**src/rtl/serial_tx_clkdiv.sv**
```systemverilog
// serial_tx_clkdiv
// Serial transmitter that sits just downstream of the clock generator. The
// divided clock from the generator is treated as an ordinary signal in the
// in_clk domain. Its falling edges are detected and used as a strobe. Each
// parallel word is shifted out MSB- or LSB-first. A gated copy of the divided
// clock is also driven out, for SPI-style peripherals that sample on the
// rising edge. Every output is a register clocked by in_clk.
//
// Ports:
//   in_clk          main clock
//   in_rst          synchronous active-high reset
//   in_serial_clk   divided clock from the generator (same domain as in_clk)
//   in_enable       level request to transmit in_parallel
//   in_parallel     word to send, sampled only when a word is loaded
//   out_ready       1 while idle with nothing pending
//   out_word_done   one-cycle pulse after the last bit of a word is shifted
//   out_serial      serial data, changes only after falling strobe edges
//   out_serial_clk  serial clock to the peripheral, idles at its inactive level
module serial_tx_clkdiv #(
  parameter int BITS                 = 8,
  parameter bit LOWBIT_FIRST         = 1'b0,
  parameter bit SERIAL_CLK_INACTIVE  = 1'b1,
  parameter bit SERIAL_DATA_INACTIVE = 1'b0
) (
  input  logic            in_clk,
  input  logic            in_rst,
  input  logic            in_serial_clk,
  input  logic            in_enable,
  input  logic [BITS-1:0] in_parallel,
  output logic            out_ready,
  output logic            out_word_done,
  output logic            out_serial,
  output logic            out_serial_clk
);

  localparam int             CW       = $clog2(BITS);
  localparam logic [CW-1:0]  LAST_BIT = CW'(BITS - 1);

  typedef enum logic {
    IDLE,
    TRANSMIT
  } state_t;

  state_t          state;
  logic [BITS-1:0] shift_reg;
  logic [CW-1:0]   bit_count;
  logic            clk_prev;
  logic            fall;
  logic            first_bit;
  logic            next_bit;
  logic [BITS-1:0] shifted;

  // A falling edge of the divided clock is the only event that moves data.
  // The shift direction is fixed by LOWBIT_FIRST. The bit that goes out
  // next is always the one adjacent to the bit currently on the line.
  assign fall      = clk_prev & ~in_serial_clk;
  assign first_bit = LOWBIT_FIRST ? in_parallel[0] : in_parallel[BITS-1];
  assign next_bit  = LOWBIT_FIRST ? shift_reg[1]   : shift_reg[BITS-2];
  assign shifted   = LOWBIT_FIRST ? (shift_reg >> 1) : (shift_reg << 1);

  // Main transmit state machine. The serial clock output is passed through
  // with one in_clk of delay. That delay matches the delay of the data
  // register, so a bit change on out_serial lines up with the falling edge
  // of out_serial_clk. When a word ends with in_enable still high, the next
  // word is loaded on the same fall. No idle clock period is inserted.
  always_ff @(posedge in_clk) begin
    if (in_rst) begin
      state          <= IDLE;
      out_ready      <= 1'b1;
      out_word_done  <= 1'b0;
      out_serial     <= SERIAL_DATA_INACTIVE;
      out_serial_clk <= SERIAL_CLK_INACTIVE;
      bit_count      <= '0;
      shift_reg      <= '0;
      clk_prev       <= SERIAL_CLK_INACTIVE;
    end else begin
      clk_prev      <= in_serial_clk;
      out_word_done <= 1'b0;
      case (state)
        IDLE: begin
          out_serial     <= SERIAL_DATA_INACTIVE;
          out_serial_clk <= SERIAL_CLK_INACTIVE;
          out_ready      <= 1'b1;
          if (fall && in_enable) begin
            shift_reg      <= in_parallel;
            bit_count      <= '0;
            out_serial     <= first_bit;
            out_serial_clk <= in_serial_clk;
            out_ready      <= 1'b0;
            state          <= TRANSMIT;
          end
        end
        TRANSMIT: begin
          out_serial_clk <= in_serial_clk;
          if (fall) begin
            if (bit_count != LAST_BIT) begin
              shift_reg  <= shifted;
              bit_count  <= bit_count + 1'b1;
              out_serial <= next_bit;
            end else begin
              out_word_done <= 1'b1;
              if (in_enable) begin
                shift_reg  <= in_parallel;
                bit_count  <= '0;
                out_serial <= first_bit;
              end else begin
                state          <= IDLE;
                out_ready      <= 1'b1;
                out_serial     <= SERIAL_DATA_INACTIVE;
                out_serial_clk <= SERIAL_CLK_INACTIVE;
              end
            end
          end
        end
        default: state <= IDLE;
      endcase
    end
  end

endmodule

```
**config.mk**
```make
export PLATFORM = asap7
export DESIGN_NAME = serial_tx_clkdiv
export DESIGN_NICKNAME = d
export VERILOG_FILES = /design/src/rtl/serial_tx_clkdiv.sv
export SDC_FILE = /design/constraint.sdc
export NUM_CORES = 1
export LEC_CHECK = 0
export ABC_AREA = 0
export BUFFER_PORTS_ARGS = -buffer_cell BUFx4_ASAP7_75t_R
export CORE_MARGIN = 1
export CORE_UTILIZATION = 50
export CORNER = BC
export DETAILED_ROUTE_END_ITERATION = 8
export GPL_ROUTABILITY_DRIVEN = 1
export PLACE_DENSITY = 0.73
export RECOVER_POWER = 100
export REMOVE_ABC_BUFFERS = 1
export SYNTH_ARGS = -nofsm -noshare
export SYNTH_HDL_FRONTEND = slang
export SYNTH_SLANG_ARGS = --single-unit
export TNS_END_PERCENT = 30
```
**constraint.sdc**
```tcl
# times in ps, capacitances in fF
create_clock -name in_clk -period 470 [get_ports in_clk]
set_input_delay 94 -clock in_clk [delete_from_list [all_inputs] [get_ports in_clk]]
set_output_delay 94 -clock in_clk [all_outputs]
set_load 2 [all_outputs]
```
==> results.cfg, run 1 <==
[run_status]
run_status = finished clean

[synth]
synth_top_cells_by_area = DFFHQNx1_ASAP7_75t_R, AOI221x1_ASAP7_75t_R, OA21x2_ASAP7_75t_R
synth_largest_area_cell = DFFHQNx1_ASAP7_75t_R
yosysTopAreaCellShare = 0.377
yosys.cell_count.top_type = DFFHQNx1_ASAP7_75t_R
synth.cells.most_frequent = DFFHQNx1_ASAP7_75t_R, INVx1_ASAP7_75t_R, NOR2x1_ASAP7_75t_R, NAND2x1_ASAP7_75t_R, OA21x2_ASAP7_75t_R
syn_inst_count = 93
synth-seq-cells = 16
syn-cell-area_sq_um = 12.4
ys.flop_type = DFFHQNx1_ASAP7_75t_R
synth.avg_cell_area_sq_um = 0.133
total_of_warnings_raised_by_yosys = 1
yosysUniqueCellTypes = 21
seq_area_frac_synth = 0.377
async_reset_ff_frac = 0

[worst_setup_path]
worst-path-max-fanout = 13
crit_path_max_incr_delay_ps = 68
ordered_cell_list_for_the_critical_path = INVx1 -> NAND2x1 -> AO221x1 -> OA211x2
worst-path-buf-inv = 1
cp_required_ps = 495
crit_path_leading_delay_family = flip-flops
worst_ep_arrival_time_ps = 226
timing.critical_path.to_type = flip-flop
slowest_stage = DFFHQNx1_ASAP7_75t_R
r2r_slack_ps = 270
setup.worst_path.start_class = flip-flop
critPathKind = flip-flop to flip-flop

[layout]
area_growth_pct = 15.8
largest_register_ff_count = 7
final_util = 0.600
final_area_sq_um = 14.3
diodes = 0
final_layout_size_suffix_gt1_frac = 0.394
nNetsFinal = 117

[global_routing]
first_pass_grt_wire_length_um = 329
vias_in_the_first_global_route = 793
grt_max_degree = 14
global_route.usage.total = 0.0510
grt_overflow = 0

[clocking]
cts-root-buf = BUFx2_ASAP7_75t_R
cts_setup_buffers = 0
max-clock-path-buffers = 2
tritoncts.num_buffers = 3
clock_latency_ps = 32
post_cts_resized = 0
num_clock_sinks = 16
hold_buffers = 0
clock_pin_slew_worst_setup_and_hold_paths_ps = 21
clock_tree_from_tritoncts = built
clock_tree.htree_level_count = 1

[run]
max_cap_violations = 0

[timing]
setup_viol = 0
finalWorstPathRequiredPeriod_ps = 200
final-hold-violation-count = 0
max_freq_mhz = 4990
slew-limit-headroom = 0.750
slew_violations = 0
layout_worst_path_cycle_share = 0.426
setup_total_negative_slack_ps = 0
fin_skew_ps = 2.24
grt_setup_unrepaired = no
timing_worst_slew_pin_value_ps = 80.1

[placed_design]
postPlaceCellArea_sq_um = 14.0
dpl.hpwl_um = 149
final_weighted_congestion_in_routability_driven_placement = 0.467
numPortBuffers = 15

[die]
starting_utilization_of_the_core_area = 0.518
chipHeight_um = 6.97
rows = 18
floorplan.die_area_sq_um = 48.6
die-width_um = 6.97
core_sq_um = 23.9
num_io_pins = 16

[routing]
vias_per_std_cell = 5.69
post-route-drc-count = 0
routed_wirelength_um = 189
final_routed_wire_length_divided_by_cell_count_um = 1.35
drtPass1Iterations = 2
via_count = 797
final_antenna_net_count = 0
detailedRoute.firstIterationViolations = 12

[pwr]
vdd.ir_drop.worst_mv = 2.59
leakage_power_nw = 8.06
pwr_density_cell_nw_per_um2 = 7430

[min_path]
hold_path.class = flip-flop to flip-flop
## path summary, 6_finish.rpt
kind	startpoint	to	cells past startpoint
hold reg to reg	out_ready	out_ready	1
setup / recovery	state	shift_reg[1]	4
setup reg to reg	state	shift_reg[1]	4
hold / removal	out_ready	out_ready	1
## power by group
group          leakage [nW]  switching [mW]  internal, mW  total [mW]
Sequential             2.53         0.00278        0.0545      0.0573
Combinational          5.32         0.00861       0.00977      0.0184
Clock                 0.217          0.0169        0.0138      0.0307
Total                  8.06          0.0283        0.0781       0.106
## cell usage in the layout (no fill, tap or decap)
cell type,count
AOI221x1_ASAP7_75t_R,5
AOI21x1_ASAP7_75t_R,1
OR3x4_ASAP7_75t_R,1
AND4x2_ASAP7_75t_R,2
NOR2x1_ASAP7_75t_R,8
NOR3x1_ASAP7_75t_R,1
INVx1_ASAP7_75t_R,12
AND2x2_ASAP7_75t_R,4
BUFx4_ASAP7_75t_R,14
AO21x1_ASAP7_75t_R,5
OA21x2_ASAP7_75t_R,7
BUFx4f_ASAP7_75t_R,1
NAND2x1_ASAP7_75t_R,7
OR3x1_ASAP7_75t_R,2
OA211x2_ASAP7_75t_R,6
OR2x2_ASAP7_75t_R,2
OAI21x1_ASAP7_75t_R,1
AO221x1_ASAP7_75t_R,2
OR4x1_ASAP7_75t_R,3
DFFHQNx1_ASAP7_75t_R,16
BUFx2_ASAP7_75t_R,4
## worst register-to-register path, stage by stage (launching register included)
cell	delay, ps
DFFHQNx1_ASAP7_75t_R	68
INVx1_ASAP7_75t_R	28
NAND2x1_ASAP7_75t_R	46
AO221x1_ASAP7_75t_R	31
OA211x2_ASAP7_75t_R	20
## final cells by class
| type | count | area, sq um |
|---|---|---|
| clock buffer | 4 | 0.335 |
| fill | 140 | 9.56 |
| inverter | 12 | 0.525 |
| multi-input combinational | 57 | 6.24 |
| sequential | 16 | 4.67 |
| tap | 36 | 1.05 |
| timing repair buffer | 15 | 1.50 |
## cells by family after synthesis
kind of cell	synth area share
AND/OR/NAND/NOR	0.230
AO/OA/AOI/OAI	0.275
buffers and inverters	0.118
flip-flops	0.377
## per-layer routing
metal,vias to the layer above,GRT usage,wire [um]
M7,-,0,0
M5,0,0.0174,6
M3,32,0.107,95
M4,9,0.0230,15
M6,0,0,0
M2,415,0.101,72
M1,341,-,-
## through the flow
stage	hold slack, ps	setup slack, ps	total power [mW]	instances
after floorplan	34.0	261	0.0711	85
after global routing	37.2	260	0.109	140
after CTS	35.7	270	0.107	140
final	35.2	270	0.106	140
after global placement	34.9	235	0.0778	136
after detailed placement	35.4	234	0.0779	136
Power figures use the tool's default switching activity.
==> inputs of run 2 (changes only) <==
- CORE_UTILIZATION: 50 -> 49
- PLACE_DENSITY: 0.73 -> 0.75
- clock period: 470 -> 170 ps (I/O delays scaled with it)
==> run 2 against run 1 <==
First-iteration DRC count grew to 2.7 times the previous value. Register-to-register slack lost 260 ps. Sequential power grew to 2.7 times the previous value. Critical path type unchanged.
==> results.cfg, run 2 (synthesis gave the netlist of run 1 again) <==
[timing]
max_freq_mhz = 6140
worst_hold_slack_ps = 18.3
layout_worst_path_cycle_share = 0.958
slew_violations = 0
setup_viol = 0
fin_skew_ps = 2.16
timing_worst_slew_pin_value_ps = 35.0
slew-limit-headroom = 0.890
grt_setup_unrepaired = no
finalWorstPathRequiredPeriod_ps = 163
final-hold-violation-count = 0
setup_total_negative_slack_ps = 0

[layout]
area_growth_pct = 22.5
nNetsFinal = 126
final_area_sq_um = 15.1
largest_register_ff_count = 7
fill_cells = 138
layout_common_cells = DFFHQNx1_ASAP7_75t_R, BUFx4_ASAP7_75t_R, INVx1_ASAP7_75t_R, NOR2x1_ASAP7_75t_R
layout.area.seq_sq_um = 4.67
layout.cells.most_common = DFFHQNx1_ASAP7_75t_R
final_layout_size_suffix_gt1_frac = 0.442
area_occupied_by_multi_input_gates_sq_um = 6.24
final_util = 0.627
diodes = 0

[clocking]
clock_tree_from_tritoncts = built
tritoncts.num_buffers = 3
max-clock-path-buffers = 2
clock_latency_ps = 32
hold_buffers = 0
cts_setup_buffers = 0
post_cts_resized = 0
cts-root-buf = BUFx2_ASAP7_75t_R
clock_pin_slew_worst_setup_and_hold_paths_ps = 21
clock_tree.htree_level_count = 1
num_clock_sinks = 16

[pwr]
vdd.ir_drop.worst_mv = 8.86
post-layout-total-power_uw = 300
leakage_power_nw = 9.20
pwr_density_cell_nw_per_um2 = 19800

[placed_design]
postPlaceCellArea_sq_um = 14.9
final_weighted_congestion_in_routability_driven_placement = 0.468
numPortBuffers = 15
dpl.hpwl_um = 156

[worst_setup_path]
worst-path-buf-inv = 0
timing.critical_path.to_type = flip-flop
worst_ep_arrival_time_ps = 195
crit_path_max_incr_delay_ps = 49
slowest_stage = DFFHQNx1_ASAP7_75t_R
setup.worst_path.start_class = flip-flop
cp_required_ps = 202
r2r_start = bit_count[1]
r2r_slack_ps = 7
crit_path_leading_delay_family = compound AO/OA/AOI/OAI gates
critPathKind = flip-flop to flip-flop
r2r_cells = 4
worst-path-stages = 4
reg2reg_to = bit_count[2]
worst-path-max-fanout = 9
worst_path_most_repeated_cell = OA211x2_ASAP7_75t_R
ordered_cell_list_for_the_critical_path = OR4x1 -> OA211x2 -> AO21x1 -> OA211x2

[die]
chipHeight_um = 7.02
rows = 18
die-width_um = 7.02
floorplan.die_area_sq_um = 49.3
num_io_pins = 16
core_sq_um = 24.1
starting_utilization_of_the_core_area = 0.512

[min_path]
timing.hold.worst_endpoint = bit_count[1]
worst_hold_path.num_cells = 2
timing.hold.worst.start = in_rst
hold_path.class = input pin to flip-flop

[run]
max_cap_violations = 0

[routing]
final_routed_wire_length_divided_by_cell_count_um = 1.32
final_antenna_net_count = 0
vias_per_std_cell = 5.54
via_count = 826
post-route-drc-count = 0
detailedRoute.firstIterationViolations = 32
routed_wirelength_um = 197
drtPass1Iterations = 2

[global_routing]
global_route.usage.total = 0.0559
first_pass_grt_wire_length_um = 356
grt_overflow = 0
grt_max_degree = 12
vias_in_the_first_global_route = 864

[run_status]
run_status = finished clean
==> run 2: cell count changes in the layout (fill, tap and decap cells not counted) <==
| cell | delta |
|---|---|
| BUFx2_ASAP7_75t_R | +1 |
| BUFx3_ASAP7_75t_R | +7 |
| BUFx6f_ASAP7_75t_R | +1 |
==> run 2: per-layer routing <==
layer	up-vias	global-route usage	routed length, um
M7	-	0	0
M6	0	0	0
M5	0	0.0215	7
M4	12	0.0244	11
M3	28	0.114	101
M2	427	0.113	77
M1	359	-	-
==> run 2: area by class of cell <==
type	instances	area share
Timing Repair Buffer	24	0.154
Multi-Input combinational cell	57	0.412
Clock buffer	4	0.0221
Tap cell	36	0.0693
Sequential cell	16	0.308
Inverter	12	0.0346
==> run 2: through the flow <==
step                      cells  setup slack [ps]
after floorplan              85             -17.5
after global placement      145             0.768
after detailed placement    145             -1.08
after CTS                   149              6.83
after global routing        149              3.36
final                       149              7.06
==> run 2: how the worst max path moves through the flow <==
stage / startpoint / end / slack [ps]
finish: bit_count[1] / bit_count[2] / 7
global route: bit_count[1] / bit_count[2] / 3
CTS: bit_count[1] / bit_count[2] / 7
detailed placement: in_enable / bit_count[2] / -1
global placement: in_enable / bit_count[2] / 0.8
floorplan: bit_count[0] / shift_reg[1] / -18
==> run 2: worst register-to-register path: stages (launching register included) <==
cell	delay (ps)
DFFHQNx1_ASAP7_75t_R	49
OR4x1_ASAP7_75t_R	32
OA211x2_ASAP7_75t_R	39
AO21x1_ASAP7_75t_R	19
OA211x2_ASAP7_75t_R	25
==> run 2: power breakdown <==
part | switching, mW | internal [mW]
clock | 0.0465 | 0.0380
sequential | 0.00519 | 0.151
combinational | 0.0274 | 0.0316
